`src/rtl/nvme_to_fifo_writer_pkg.sv`:
```
// rtl/nvme_to_fifo_writer_pkg.sv - shared widths, header layout and FSM states for the NVMe FIFO writer
package nvme_fifo_pkg;

  localparam int NVME_ENTRY_W   = 540;
  localparam int NVME_PAYLOAD_W = 512;
  localparam int NVME_HDR_W     = 28;
  localparam int NVME_BEAT_W    = 64;
  localparam int NVME_BEATS     = NVME_PAYLOAD_W / NVME_BEAT_W;

  localparam int HDR_OPCODE_LSB = 512;
  localparam int HDR_TAG_LSB    = 520;
  localparam int HDR_BEATS_LSB  = 532;
  localparam int HDR_LAST_BIT   = 536;
  localparam int HDR_CONT_BIT   = 537;

  typedef struct packed {
    logic [1:0]  rsvd;
    logic        cont;
    logic        last;
    logic [3:0]  beats;
    logic [11:0] tag;
    logic [7:0]  opcode;
  } nvme_fifo_hdr_t;

  typedef enum logic [1:0] {
    IDLE,
    COLLECT,
    WRITE
  } nvme_wr_state_e;

  function automatic logic [NVME_ENTRY_W-1:0] nvme_pack_entry(
    input nvme_fifo_hdr_t            hdr,
    input logic [NVME_PAYLOAD_W-1:0] payload
  );
    return {hdr, payload};
  endfunction

endpackage

```
`src/rtl/nvme_to_fifo_writer_if.sv`:
```
// rtl/nvme_to_fifo_writer_if.sv - beat stream in and FIFO write port out of the NVMe FIFO writer
interface nvme_to_fifo_writer_if;
  import nvme_fifo_pkg::*;

  logic                    s_valid;
  logic                    s_ready;
  logic [NVME_BEAT_W-1:0]  s_data;
  logic                    s_last;
  logic [7:0]              s_opcode;
  logic [11:0]             s_tag;
  logic [NVME_ENTRY_W-1:0] fifo_data;
  logic                    fifo_wrreq;
  logic                    fifo_wrfull;

  // master is the writer block itself; slave is the beat source plus FIFO
  modport master (
    input  s_valid, s_data, s_last, s_opcode, s_tag, fifo_wrfull,
    output s_ready, fifo_data, fifo_wrreq
  );

  modport slave (
    output s_valid, s_data, s_last, s_opcode, s_tag, fifo_wrfull,
    input  s_ready, fifo_data, fifo_wrreq
  );

endinterface

```
`src/rtl/nvme_to_fifo_writer_packer.sv`:
```
// rtl/nvme_to_fifo_writer_packer.sv - payload lane register file and beat counter (nvme_beat_packer)
module nvme_beat_packer
  import nvme_fifo_pkg::*;
(
  input  logic                      clk,
  input  logic                      rst_n,
  input  logic                      beat_we,
  input  logic [NVME_BEAT_W-1:0]    beat_data,
  input  logic                      clear,
  output logic [NVME_PAYLOAD_W-1:0] payload,
  output logic [3:0]                count
);

  logic [NVME_BEATS-1:0][NVME_BEAT_W-1:0] lanes_q, lanes_d;
  logic [3:0]                             count_q, count_d;

  always_comb begin
    lanes_d = lanes_q;
    count_d = count_q;
    if (clear) begin
      lanes_d = '0;
      count_d = '0;
    end else if (beat_we && (count_q < 4'(NVME_BEATS))) begin
      lanes_d[count_q[2:0]] = beat_data;
      count_d               = count_q + 4'd1;
    end
  end

  always_ff @(posedge clk or negedge rst_n) begin
    if (!rst_n) begin
      lanes_q <= '0;
      count_q <= '0;
    end else begin
      lanes_q <= lanes_d;
      count_q <= count_d;
    end
  end

  assign payload = lanes_q;
  assign count   = count_q;

endmodule

```
`src/rtl/nvme_to_fifo_writer.sv`:
```
// rtl/nvme_to_fifo_writer.sv - packs 64-bit beats into 540-bit NVMe FIFO entries; NVME_FIFO_WR_STATS_EN adds write/stall counters
module nvme_to_fifo_writer
  import nvme_fifo_pkg::*;
#(
  parameter int DATA_WIDTH      = 540,
  parameter int BEAT_WIDTH      = 64,
  parameter int BEATS_PER_ENTRY = 8
) (
  input  logic                  wrclk,
  input  logic                  aclr_n,
  nvme_to_fifo_writer_if.master bus,
  output logic                  busy
`ifdef NVME_FIFO_WR_STATS_EN
  ,
  output logic [31:0]           entry_count,
  output logic [31:0]           stall_cycles
`endif
);

  if (DATA_WIDTH != NVME_ENTRY_W || BEAT_WIDTH != NVME_BEAT_W ||
      BEATS_PER_ENTRY != NVME_BEATS || $bits(nvme_fifo_hdr_t) != NVME_HDR_W ||
      HDR_OPCODE_LSB != NVME_PAYLOAD_W || HDR_CONT_BIT != NVME_ENTRY_W - 3 ||
      HDR_TAG_LSB != HDR_OPCODE_LSB + 8 || HDR_BEATS_LSB != HDR_TAG_LSB + 12 ||
      HDR_LAST_BIT != HDR_BEATS_LSB + 4) begin : g_bad_cfg
    $error("nvme_to_fifo_writer: entry must be 512 payload + 28 header built from 8 x 64-bit beats");
  end

  nvme_wr_state_e state_q, state_d;
  logic [7:0]     opcode_q, opcode_d;
  logic [11:0]    tag_q, tag_d;
  logic           last_q, last_d;
  logic           cont_q, cont_d;
  logic           in_frame_q, in_frame_d;

  logic                      xfer;
  logic                      entry_done;
  logic                      wr_fire;
  logic [3:0]                beat_cnt;
  logic [NVME_PAYLOAD_W-1:0] payload;
  nvme_fifo_hdr_t            hdr;

  assign xfer       = bus.s_valid && bus.s_ready;
  assign entry_done = xfer && (bus.s_last || beat_cnt == 4'(BEATS_PER_ENTRY - 1));
  assign wr_fire    = bus.fifo_wrreq;

  nvme_beat_packer u_packer (
    .clk       (wrclk),
    .rst_n     (aclr_n),
    .beat_we   (xfer),
    .beat_data (bus.s_data),
    .clear     (wr_fire),
    .payload   (payload),
    .count     (beat_cnt)
  );

  always_ff @(posedge wrclk or negedge aclr_n) begin
    if (!aclr_n) state_q <= IDLE;
    else         state_q <= state_d;
  end

  always_comb begin
    state_d = state_q;
    case (state_q)
      IDLE, COLLECT: begin
        if (entry_done) state_d = WRITE;
        else if (xfer)  state_d = COLLECT;
      end
      WRITE:   if (wr_fire) state_d = IDLE;
      default: state_d = IDLE;
    endcase
  end

  // s_ready is gated by the reset pin so it is low throughout reset, high right after release
  always_comb begin
    bus.s_ready    = aclr_n && (state_q != WRITE);
    bus.fifo_wrreq = (state_q == WRITE) && !bus.fifo_wrfull;
    busy           = (state_q != IDLE);
  end

  // opcode/tag are only resampled on the first entry of a new frame
  always_comb begin
    opcode_d   = opcode_q;
    tag_d      = tag_q;
    last_d     = last_q;
    cont_d     = cont_q;
    in_frame_d = in_frame_q;
    if (xfer) begin
      last_d = bus.s_last;
      if (state_q == IDLE) begin
        cont_d = in_frame_q;
        if (!in_frame_q) begin
          opcode_d = bus.s_opcode;
          tag_d    = bus.s_tag;
        end
      end
    end
    if (wr_fire) in_frame_d = !last_q;
  end

  always_ff @(posedge wrclk or negedge aclr_n) begin
    if (!aclr_n) begin
      opcode_q   <= '0;
      tag_q      <= '0;
      last_q     <= 1'b0;
      cont_q     <= 1'b0;
      in_frame_q <= 1'b0;
    end else begin
      opcode_q   <= opcode_d;
      tag_q      <= tag_d;
      last_q     <= last_d;
      cont_q     <= cont_d;
      in_frame_q <= in_frame_d;
    end
  end

  always_comb begin
    hdr            = '0;
    hdr.cont       = cont_q;
    hdr.last       = last_q;
    hdr.beats      = beat_cnt;
    hdr.tag        = tag_q;
    hdr.opcode     = opcode_q;
    bus.fifo_data  = nvme_pack_entry(hdr, payload);
  end

`ifdef NVME_FIFO_WR_STATS_EN
  logic [31:0] entry_count_q, entry_count_d;
  logic [31:0] stall_cycles_q, stall_cycles_d;

  always_comb begin
    entry_count_d  = entry_count_q;
    stall_cycles_d = stall_cycles_q;
    if (wr_fire && entry_count_q != '1)
      entry_count_d = entry_count_q + 32'd1;
    if (state_q == WRITE && bus.fifo_wrfull && stall_cycles_q != '1)
      stall_cycles_d = stall_cycles_q + 32'd1;
  end

  always_ff @(posedge wrclk or negedge aclr_n) begin
    if (!aclr_n) begin
      entry_count_q  <= '0;
      stall_cycles_q <= '0;
    end else begin
      entry_count_q  <= entry_count_d;
      stall_cycles_q <= stall_cycles_d;
    end
  end

  assign entry_count  = entry_count_q;
  assign stall_cycles = stall_cycles_q;
`endif

endmodule
```
`src/flat_wrapper.sv`:
```
// flat-port wrapper written by rule: the top's interface ports become plain ports
module nvme_to_fifo_writer_flat import nvme_fifo_pkg::*;
#(
  parameter int DATA_WIDTH      = 540,
  parameter int BEAT_WIDTH      = 64,
  parameter int BEATS_PER_ENTRY = 8
)
  (wrclk, aclr_n, busy, bus_s_valid, bus_s_data, bus_s_last, bus_s_opcode, bus_s_tag, bus_fifo_wrfull, bus_s_ready, bus_fifo_data, bus_fifo_wrreq);
  nvme_to_fifo_writer_if bus_i ();
  input  logic wrclk;
  input  logic aclr_n;
  output logic busy;
  input wire logic [$bits(bus_i.s_valid)-1:0] bus_s_valid;
  input wire logic [$bits(bus_i.s_data)-1:0] bus_s_data;
  input wire logic [$bits(bus_i.s_last)-1:0] bus_s_last;
  input wire logic [$bits(bus_i.s_opcode)-1:0] bus_s_opcode;
  input wire logic [$bits(bus_i.s_tag)-1:0] bus_s_tag;
  input wire logic [$bits(bus_i.fifo_wrfull)-1:0] bus_fifo_wrfull;
  output wire logic [$bits(bus_i.s_ready)-1:0] bus_s_ready;
  output wire logic [$bits(bus_i.fifo_data)-1:0] bus_fifo_data;
  output wire logic [$bits(bus_i.fifo_wrreq)-1:0] bus_fifo_wrreq;
  assign bus_i.s_valid = bus_s_valid;
  assign bus_i.s_data = bus_s_data;
  assign bus_i.s_last = bus_s_last;
  assign bus_i.s_opcode = bus_s_opcode;
  assign bus_i.s_tag = bus_s_tag;
  assign bus_i.fifo_wrfull = bus_fifo_wrfull;
  assign bus_s_ready = bus_i.s_ready;
  assign bus_fifo_data = bus_i.fifo_data;
  assign bus_fifo_wrreq = bus_i.fifo_wrreq;
  nvme_to_fifo_writer #(.DATA_WIDTH(DATA_WIDTH), .BEAT_WIDTH(BEAT_WIDTH), .BEATS_PER_ENTRY(BEATS_PER_ENTRY)) u_core (.wrclk(wrclk), .aclr_n(aclr_n), .bus(bus_i), .busy(busy));
endmodule
```
`config.mk`:
```
export PLATFORM = ihp-sg13g2
export DESIGN_NAME = nvme_to_fifo_writer_flat
export DESIGN_NICKNAME = d
export VERILOG_FILES = /design/src/rtl/nvme_to_fifo_writer_pkg.sv /design/src/rtl/nvme_to_fifo_writer_if.sv /design/src/rtl/nvme_to_fifo_writer_packer.sv /design/src/rtl/nvme_to_fifo_writer.sv /design/src/flat_wrapper.sv
export SDC_FILE = /design/constraint.sdc
export NUM_CORES = 1
export LEC_CHECK = 0
export BUFFER_PORTS_ARGS = -buffer_cell sg13g2_buf_2
export CAP_MARGIN = 30
export CORE_MARGIN = 25
export CORE_UTILIZATION = 48
export CTS_CLUSTER_SIZE = 5
export DETAILED_ROUTE_END_ITERATION = 7
export PLACE_DENSITY_LB_ADDON = 0.3
export SYNTH_ARGS = -nofsm -noshare
export SYNTH_HDL_FRONTEND = slang
export SYNTH_SLANG_ARGS = --single-unit
```
`constraint.sdc`:
```
create_clock -name wrclk -period 1.19 [get_ports wrclk]
set_input_delay 0.0595 -clock wrclk [delete_from_list [all_inputs] [get_ports wrclk]]
set_output_delay 0.0595 -clock wrclk [all_outputs]
set_load 0.005 [all_outputs]
```
==> impl_metrics.env, run 1 <==
export IMPL_worst_slew_pin_slew_ps=260
export IMPL_crit_type="reg -> reg"
export IMPL_final_cell_mix="730 x buf_2, 537 x dfrbpq_1, 504 x inv_1, 501 x a21oi_1, 471 x mux2_1"
export IMPL_critical_path_arrival_ps=1430
export IMPL_syn_mean_instance_area_sq_um=19.3
export IMPL_initial_core_util_pct=48.4
export IMPL_setup_ws_ps=-17.2
export IMPL_skew_ps=9.92
export IMPL_finalWirelength_mm=136
export IMPL_cp_top_family="buffers and inverters"
export IMPL_drc=0
export IMPL_hold_ws_ps=136
export IMPL_status="finished, violations left"
export IMPL_ir_drop_mv=69.6
export IMPL_setup_reg_to_reg_worst_slack_ps=-20
export IMPL_synth_compound_area_share_pct=11.8
export IMPL_rows=84
export IMPL_vias=22500
export IMPL_synth_xor_area_share_pct=0
export IMPL_r2r_end="u_core.u_packer.payload[70]$_DFFE_PN0P_"
export IMPL_reg2reg_depth=7
export IMPL_final_common_cell="buf_2"
export IMPL_ant_nets=0
export IMPL_insertion_delay_ps=360
export IMPL_cts_tree="done"
export IMPL_taps=0
export IMPL_path_max_fanout=8
export IMPL_viasPerCell=6.17
export IMPL_synth_cells=2539
export IMPL_max_stage_delay_ps=210
export IMPL_wl_metal3_mm=59.8
export IMPL_synth_comb_area_leader="multiplexers"
export IMPL_total_leakage_power_nw=2920
export IMPL_synthFlopType="dfrbpq_1"
export IMPL_synth_cell_type_count=30
export IMPL_groute_usage_overall_pct=12.5
export IMPL_core_sq_mm=0.101
export IMPL_numPortBuffers=629
export IMPL_holdPathStages=5
export IMPL_cp_cell_sequence="nand2b_2 -> buf_8 -> buf_8 -> nand4_1 -> buf_8 -> buf_16 -> mux2_1"
export IMPL_dieArea_sq_mm=0.137
export IMPL_firstDrtPassIters=5
export IMPL_power_per_cell_area_mw_per_mm2=1170
export IMPL_ys_seq_elements=541
export IMPL_area_growth_pct=32.2
export IMPL_slew_viol_final=0
export IMPL_ios=632
export IMPL_crit_path_end_kind="flip-flop"
export IMPL_die_x_microns=370
export IMPL_syn_area_sq_mm=0.0490
export IMPL_finalCriticalPeriod_ps=1210
export IMPL_clockBufferDepth=3
export IMPL_hpwl_mm=105
export IMPL_holdCritStartpoint="aclr_n"
export IMPL_hold_path_endpoint="u_core.cont_q$_DFFE_PN0P_"
export IMPL_grt_pass1_wl_mm=193
export IMPL_synth_warnings=1
export IMPL_drtIter0Drc=1316
export IMPL_required_ps=1410
export IMPL_reg2reg_from="u_core.state_q[0]$_DFFE_PN0P_"
export IMPL_gr_total_overflow=0
export IMPL_gp_congestion=0.621
export IMPL_synth_area_mux_share_pct=17.4
export IMPL_cts_made_buffers=126
export IMPL_clk_pin_slew_ps=20
export IMPL_cts_max_level=4
export IMPL_rsz0062_at_grt="yes"
export IMPL_antenna_found_initial=1
export IMPL_finalNetCount=3739
export IMPL_setup_tns_ps=-63.7
export IMPL_dr_wl_metal4_mm=5.79
export IMPL_wl_per_cell_microns=37.3
export IMPL_slew_headroom_pct=89.6
export IMPL_fanout_violations=1
export IMPL_cp_slowest_cell="nand4_1"
export IMPL_fmax_ghz=0.828
export IMPL_critPathLaunchType="flip-flop"
export IMPL_crit_buf_inv=4
export IMPL_finalHoldViolCount=0
export IMPL_setup_viol=10
export IMPL_synthSimpleGateAreaFrac_pct=2.13
export IMPL_failed_checks="fanout limit, setup timing"
export IMPL_cts_root_buf="buf_16"
export IMPL_fin_crit_sh_pct=101
export IMPL_grt_max_degree=17
export IMPL_drt_metal2_wl_mm=70.8
export IMPL_die_h_microns=370
export IMPL_drive_gt1_share_pct=28.5
export IMPL_grt_pass1_vias=22700
export IMPL_hold_class="in -> reg"
export IMPL_cpMostUsedCell="buf_8"
export IMPL_ys_seq_area_share_pct=54.1
export IMPL_maxCapViolCount=0
export IMPL_cts_sinks=541
[cell type report]
| type | instances | area, sq um |
|---|---|---|
| Fill cell | 4580 | 36400 |
| Sequential cell | 541 | 26500 |
| Multi-Input combinational cell | 1204 | 15400 |
| Timing Repair Buffer | 1271 | 14200 |
| Clock buffer | 130 | 5880 |
| Inverter | 504 | 2760 |
| Antenna cell | 3 | 16.3 |
| Tie cell | 2 | 14.5 |
| Clock inverter | 1 | 5.44 |
[synthesized netlist by cell type (2+ instances only)]
cell / number / area [sq um]
dfrbpq_1: 541 / 26500
a21oi_1: 505 / 4580
inv_1: 503 / 2740
mux2_1: 471 / 8550
o21ai_1: 131 / 1190
buf_1: 119 / 864
buf_2: 71 / 644
nand4_1: 71 / 773
buf_8: 45 / 1060
buf_16: 34 / 1540
buf_4: 20 / 290
nor2b_2: 3 / 38.1
and2_1: 2 / 18.1
and4_1: 2 / 29.0
nand2_1: 2 / 14.5
nand2b_1: 2 / 18.1
nand3_1: 2 / 18.1
nor2_1: 2 / 14.5
nor2b_1: 2 / 18.1
[metrics by stage]
stage	total power, mW	utilization [%]	setup WS (ps)	cells	instance area (sq um)
2_1_floorplan	42.7	-	134	2540	49000
3_3_place_gp	51.2	55.2	-116	3395	55900
3_5_place_dp	51.7	55.2	-164	3398	55900
4_1_cts	74.4	62.7	-67.6	3626	63400
5_1_grt	78.1	64.0	-84.2	3656	64800
6_report	75.5	64.0	-17.2	3656	64800
[state kept, by name, indices dropped and copies added (netlist names)]
register,flops
u_core.last_q,1
u_core.state_q,2
u_core.in_frame_q,1
u_core.cont_q,1
u_core.u_packer.payload,512
u_core.opcode_q,8
u_core.tag_q,12
u_core.u_packer.count,4
[repair_timing]
item                                   4_1_cts  5_1_grt
gates resized for setup                     34      140
setup buffers                               11       29
pin swaps                                    6       10
setup endpoints to repair                  237      435
hold buffers                                86        0
endpoints found under the hold margin      452        0
[routing by layer]
layer | track usage (%) | share of wire, %
Metal5 | 0 | 0.045
Metal4 | 0.668 | 4.2
Metal3 | 19.8 | 44
Metal2 | 30.7 | 52
[where the power goes]
part / switching, mW / internal (mW)
Clock: 6.54 / 15.7
Sequential: 2.61 / 32.3
Combinational: 8.81 / 9.55
Total: 18.0 / 57.5
[cells by family (layout without fill, tap and decap cells)]
group | Yosys count | count (layout)
AND/OR/NAND/NOR | 96 | 96
buffers and inverters | 793 | 1906
multiplexers | 471 | 471
flip-flops | 541 | 541
AO/OA/AOI/OAI | 637 | 637
other | 1 | 5
[worst max-delay path by stage]
stage	start	endpoint	depth (start not counted)
after CTS	u_core.state_q[0]$_DFFE_PN0P_	bus_fifo_wrreq	6
after global placement	u_core.u_packer.count[0]$_DFFE_PN0P_	u_core.u_packer.payload[381]$_DFFE_PN0P_	5
final	u_core.state_q[0]$_DFFE_PN0P_	u_core.u_packer.payload[70]$_DFFE_PN0P_	7
after global routing	u_core.state_q[0]$_DFFE_PN0P_	u_core.u_packer.payload[100]$_DFFE_PN0P_	7
after detailed placement	u_core.u_packer.count[0]$_DFFE_PN0P_	u_core.u_packer.payload[381]$_DFFE_PN0P_	5
after floorplan	u_core.u_packer.count[0]$_DFFE_PN0P_	u_core.u_packer.payload[323]$_DFFE_PN0P_	6
[worst register-to-register path, stage delays in order (launching register included)]
cell      delay (ps)
dfrbpq_1         180
nand2b_2         110
buf_8            100
buf_8             70
nand4_1          210
buf_8            180
buf_16           100
mux2_1           140
Power figures use the tool's default switching activity.
==> inputs of run 2 (changes only) <==
--- a/config.mk
+++ b/config.mk
@@ -5,13 +5,14 @@
 export SDC_FILE = /design/constraint.sdc
 export NUM_CORES = 1
 export LEC_CHECK = 0
-export BUFFER_PORTS_ARGS = -buffer_cell sg13g2_buf_2
+export BUFFER_PORTS_ARGS = -buffer_cell sg13g2_buf_1
 export CAP_MARGIN = 30
 export CORE_MARGIN = 25
 export CORE_UTILIZATION = 48
 export CTS_CLUSTER_SIZE = 5
 export DETAILED_ROUTE_END_ITERATION = 7
 export PLACE_DENSITY_LB_ADDON = 0.3
+export SKIP_LAST_GASP = 1
 export SYNTH_ARGS = -nofsm -noshare
 export SYNTH_HDL_FRONTEND = slang
 export SYNTH_SLANG_ARGS = --single-unit
==> constraint.sdc (replaced) <==
create_clock -name wrclk -period 1.19 [get_ports wrclk]
set_input_delay 0.0595 -clock wrclk [delete_from_list [all_inputs] [get_ports wrclk]]
set_output_delay 0.0595 -clock wrclk [all_outputs]
set_load 0.01 [all_outputs]
==> impl_metrics.env, run 2 (synthesis gave the netlist of run 1 again) <==
export IMPL_status="finished, violations left"
export IMPL_failed_checks="fanout limit"
export IMPL_groute_usage_overall_pct=12.6
export IMPL_wl_metal3_mm=59.9
export IMPL_antenna_found_initial=0
export IMPL_holdPathStages=3
export IMPL_finalWirelength_mm=137
export IMPL_skew_ps=13.7
export IMPL_finalCriticalPeriod_ps=1190
export IMPL_fin_crit_sh_pct=99.8
export IMPL_p_switching_mw=18.8
export IMPL_p_int_mw=56.0
export IMPL_drt_metal2_wl_mm=71.1
export IMPL_final_core_util_pct=62.1
export IMPL_seqPwrFrac_pct=46.5
export IMPL_cts_tree="done"
export IMPL_grt_pass1_vias=22700
export IMPL_vias=22600
export IMPL_hold_class="in -> reg"
export IMPL_critPathLaunchType="flip-flop"
export IMPL_setup_tns_ps=0
export IMPL_firstDrtPassIters=5
export IMPL_hpwl_mm=106
export IMPL_finalPower_mw=74.8
export IMPL_p_clk_share_pct=29.8
export IMPL_path_max_fanout=7
export IMPL_place_inst=3398
export IMPL_cts_sinks=541
export IMPL_gr_total_overflow=0
export IMPL_dr_wl_metal4_mm=5.83
export IMPL_crit_path_end_kind="flip-flop"
export IMPL_cts_max_level=4
export IMPL_grt_pass1_wl_mm=194
export IMPL_die_h_microns=370
export IMPL_cts_root_buf="buf_16"
export IMPL_gp_congestion=0.617
export IMPL_rows=84
export IMPL_reg2reg_depth=7
export IMPL_power_per_cell_area_mw_per_mm2=1190
export IMPL_grt_max_degree=17
export IMPL_area_growth_pct=28.2
export IMPL_worst_slew_pin_slew_ps=302
export IMPL_final_cell_mix="916 x buf_1, 535 x dfrbpq_1, 504 x inv_1, 504 x a21oi_1, 471 x mux2_1"
export IMPL_r2r_end="u_core.u_packer.payload[323]$_DFFE_PN0P_"
export IMPL_drive_gt1_share_pct=11.5
export IMPL_fanout_violations=1
export IMPL_rsz0062_at_grt="yes"
export IMPL_ios=632
export IMPL_pwr_share_comb_pct=23.7
export IMPL_clockBufferDepth=3
export IMPL_ant_nets=0
export IMPL_die_x_microns=370
export IMPL_final_area_sq_mm=0.0629
export IMPL_finalNetCount=3698
export IMPL_slew_viol_final=0
export IMPL_setup_viol=0
export IMPL_maxCapViolCount=0
export IMPL_fin_cells=3613
export IMPL_finalHoldViolCount=0
export IMPL_fmax_ghz=0.842
export IMPL_crit_type="reg -> reg"
export IMPL_wl_per_cell_microns=37.9
export IMPL_taps=0
export IMPL_critical_path_arrival_ps=1420
export IMPL_final_common_cell="buf_1"
export IMPL_core_sq_mm=0.101
export IMPL_clk_pin_slew_ps=20
export IMPL_drc=0
export IMPL_insertion_delay_ps=360
export IMPL_total_leakage_power_nw=2950
export IMPL_viasPerCell=6.25
export IMPL_numPortBuffers=629
export IMPL_reg2reg_from="u_core.state_q[0]$_DFFE_PN0P_"
export IMPL_place_area_sq_mm=0.0550
export IMPL_slew_headroom_pct=87.9
export IMPL_holdCritStartpoint="bus_s_data[16]"
export IMPL_swShare_pct=25.1
export IMPL_setup_reg_to_reg_worst_slack_ps=2
export IMPL_drtIter0Drc=1525
export IMPL_required_ps=1420
export IMPL_initial_core_util_pct=48.4
export IMPL_cts_made_buffers=126
export IMPL_dieArea_sq_mm=0.137
export IMPL_hold_path_endpoint="u_core.u_packer.payload[16]$_DFFE_PN0P_"
export IMPL_ir_drop_mv=24.8
export IMPL_largest_reg_flops=512
run 2: worst max-delay path by stage:
stage,from,depth (start not counted),endpoint,slack (ps)
detailed placement,aclr_n,8,u_core.u_packer.payload[453]$_DFFE_PN0P_,-300
global route,u_core.state_q[0]$_DFFE_PN0P_,8,u_core.u_packer.payload[356]$_DFFE_PN0P_,-30
floorplan,u_core.u_packer.count[0]$_DFFE_PN0P_,6,u_core.u_packer.payload[323]$_DFFE_PN0P_,110
CTS,u_core.state_q[0]$_DFFE_PN0P_,7,u_core.u_packer.payload[346]$_DFFE_PN0P_,-30
global placement,aclr_n,8,u_core.u_packer.payload[68]$_DFFE_PN0P_,-40
finish,u_core.state_q[0]$_DFFE_PN0P_,7,u_core.u_packer.payload[323]$_DFFE_PN0P_,2
run 2: power groups by stage:
stage	combinational, mW	clock, mW	sequential (mW)
after global placement	16.3	0	34.7
after CTS	17.3	22.3	34.7
after detailed placement	16.7	0	34.8
after global routing	19.2	23.0	35.1
after floorplan	8.78	0	34.9
final	17.7	22.3	34.8
run 2: cell type report:
type / instances / area, sq um
fill: 4791 / 38300
sequential: 541 / 26500
multi-input combinational: 1204 / 15400
timing repair buffer: 1230 / 12300
clock buffer: 130 / 5880
inverter: 504 / 2750
tie: 2 / 14.5
clock inverter: 1 / 5.44
antenna: 1 / 5.44
run 2: per-layer routing:
layer / GRT usage, % / part of all wire (%)
Metal2: 31.3 / 52
Metal3: 19.9 / 44
Metal4: 0.517 / 4.3
Metal5: 0 / 0.049
run 2: worst max-delay path, cell delays in order, from the launching register on:
cell and delay (ps):
dfrbpq_2 170, nand2b_2 150, buf_2 110, buf_1 70, nand4_1 50, buf_4 180
buf_4 160, mux2_1 160
run 2: per-stage QoR:
step	hold slack [ps]	setup WS, ps
6_report	37.1	2.41
3_5_place_dp	252	-304
2_1_floorplan	157	113
5_1_grt	7.64	-33.4
4_1_cts	0.767	-28.9
3_3_place_gp	252	-36.5
run 2: what timing repair did:
action                                  CTS  global route
hold endpoints to repair                 88            10
gates cloned                              0             0
pin swaps                                 5            13
endpoints found under the setup margin  172           463
setup buffers                            20            20
hold buffers                             41             6
resized for setup                        42            89
==> inputs of run 3 (changes only) <==
--- a/config.mk
+++ b/config.mk
@@ -11,6 +11,7 @@
 export CORE_UTILIZATION = 48
 export CTS_CLUSTER_SIZE = 5
 export DETAILED_ROUTE_END_ITERATION = 7
+export GPL_TIMING_DRIVEN = 1
 export PLACE_DENSITY_LB_ADDON = 0.3
 export SKIP_LAST_GASP = 1
 export SYNTH_ARGS = -nofsm -noshare
==> constraint.sdc (replaced) <==
create_clock -name wrclk -period 1.19 [get_ports wrclk]
set_input_delay 0.357 -clock wrclk [delete_from_list [all_inputs] [get_ports wrclk]]
set_output_delay 0.357 -clock wrclk [all_outputs]
set_load 0.01 [all_outputs]
==> impl_metrics.env, run 3 (synthesis gave the netlist of run 1 again) <==
export IMPL_use_metal2_pct=31.6
export IMPL_drive_gt1_share_pct=15.4
export IMPL_cts_max_level=4
export IMPL_hold_class="in -> reg"
export IMPL_hold_path_endpoint="u_core.tag_q[8]$_DFFE_PN0P_"
export IMPL_ios=632
export IMPL_required_ps=830
export IMPL_cts_tree="done"
export IMPL_cp_top_family="simple AND/OR/NAND/NOR gates"
export IMPL_cts_root_buf="buf_16"
export IMPL_reg2reg_from="u_core.state_q[0]$_DFFE_PN0P_"
export IMPL_finalNetCount=3732
export IMPL_insertion_delay_ps=360
export IMPL_grt_util_metal3_pct=20.1
export IMPL_rsz0062_at_grt="yes"
export IMPL_max_stage_delay_ps=170
export IMPL_failed_checks="fanout limit, setup timing"
export IMPL_largest_reg_flops=512
export IMPL_cp_cell_sequence="nand2b_2 -> buf_8 -> nor2_2 -> buf_2"
export IMPL_gp_congestion=0.623
export IMPL_grt_pass1_vias=22700
export IMPL_taps=0
export IMPL_crit_type="reg -> out"
export IMPL_setup_reg_to_reg_worst_slack_ps=-110
export IMPL_drtIter0Drc=1516
export IMPL_gr_total_overflow=0
export IMPL_use_metal4_pct=0.329
export IMPL_core_sq_mm=0.101
export IMPL_skew_ps=26.7
export IMPL_groute_usage_overall_pct=12.7
export IMPL_clockBufferDepth=3
export IMPL_wl_per_cell_microns=38.0
export IMPL_status="finished, violations left"
export IMPL_finalPower_mw=76.3
export IMPL_setup_tns_ps=-9900
export IMPL_ctsHoldBuffers=0
export IMPL_viasPerCell=6.25
export IMPL_vias=22800
export IMPL_reg2reg_depth=10
export IMPL_maxCapViolCount=0
export IMPL_die_h_microns=370
export IMPL_fin_crit_sh_pct=112
export IMPL_initial_core_util_pct=48.4
export IMPL_path_max_fanout=4
export IMPL_critical_path_arrival_ps=970
export IMPL_ir_drop_mv=18.9
export IMPL_critPathLaunch="u_core.state_q[0]$_DFFE_PN0P_"
export IMPL_finalWirelength_mm=138
export IMPL_finalHoldViolCount=0
export IMPL_holdCritStartpoint="bus_s_tag[8]"
export IMPL_crit_path_end_kind="output port"
export IMPL_drc=0
export IMPL_setup_viol=221
export IMPL_ant_nets=0
export IMPL_finalCriticalPeriod_ps=1330
export IMPL_grt_pass1_wl_mm=196
export IMPL_slew_headroom_pct=87.9
export IMPL_fmax_ghz=0.753
export IMPL_fanout_violations=1
export IMPL_r2r_end="u_core.u_packer.payload[324]$_DFFE_PN0P_"
export IMPL_cp_slowest_cell="dfrbpq_1"
export IMPL_numPortBuffers=629
export IMPL_critPathLaunchType="flip-flop"
export IMPL_final_cell_mix="871 x buf_1, 536 x dfrbpq_1, 504 x inv_1, 486 x a21oi_1, 471 x mux2_1"
export IMPL_power_per_cell_area_mw_per_mm2=1160
export IMPL_total_leakage_power_nw=2890
export IMPL_worstSetupPathDepth=4
export IMPL_grt_max_degree=17
export IMPL_crit_buf_inv=2
export IMPL_antenna_found_initial=0
export IMPL_rows=84
export IMPL_slew_viol_final=0
export IMPL_firstDrtPassIters=5
export IMPL_hpwl_mm=108
export IMPL_die_x_microns=370
export IMPL_cts_sinks=541
export IMPL_cts_made_buffers=126
export IMPL_grt_busiest_layer="Metal2"
export IMPL_antennaDiodeCount=0
export IMPL_holdPathStages=2
export IMPL_dieArea_sq_mm=0.137
export IMPL_worst_slew_pin_slew_ps=303
export IMPL_area_growth_pct=34.1
export IMPL_setup_ws_ps=-138
export IMPL_final_common_cell="buf_1"
export IMPL_clk_pin_slew_ps=20
[run 3: repair_timing]
action,in CTS,in global routing
pin swaps,5,7
gates resized for setup,56,177
endpoints found under the setup margin,157,639
setup buffers,13,55
[run 3: routing by layer]
metal	vias up	wire, microns
Metal5	-	49
Metal4	2	5300
Metal3	713	60700
Metal2	11100	72400
Metal1	11000	-
[run 3: through the flow]
step                setup slack (ps)  hold WS [ps]  utilization (%)  cells  instance area (sq um)
CTS                             -194           139             62.6   3594                  63400
detailed placement              -600           294             56.4   3452                  57100
floorplan                      -5.26           257                -   2540                  49100
finish                          -138           190             65.0   3646                  65700
global placement                -609           291             56.4   3450                  57000
global route                    -306          53.2             65.0   3646                  65700
[run 3: worst max-delay path by stage]
stage / to / slack, ps
floorplan: u_core.u_packer.payload[131]$_DFFE_PN0P_ / -5
global placement: u_core.u_packer.payload[415]$_DFFE_PN0P_ / -610
detailed placement: u_core.u_packer.payload[410]$_DFFE_PN0P_ / -600
CTS: bus_fifo_wrreq / -190
global route: bus_fifo_wrreq / -310
finish: bus_fifo_wrreq / -140
[run 3: report_power, final]
| part | internal, mW | switching (mW) |
|---|---|---|
| registers | 32.3 | 2.59 |
| logic | 9.24 | 9.97 |
| clock network | 15.7 | 6.54 |
[run 3: area by class of cell]
cell class / count / area (sq um)
Fill cell: 4468 / 35500
Clock inverter: 1 / 5.44
Multi-Input combinational cell: 1204 / 15500
Clock buffer: 130 / 5880
Timing Repair Buffer: 1264 / 15100
Inverter: 504 / 2750
Tie cell: 2 / 14.5
Sequential cell: 541 / 26500
[run 3: worst register-to-register path, stage by stage (launching register included)]
cell      delay, ps
dfrbpq_1        170
nand2b_2        130
buf_2           100
buf_8            80
nand4_1          50
buf_1            70
buf_2            90
buf_1            80
buf_4           130
buf_4           130
mux2_1          160
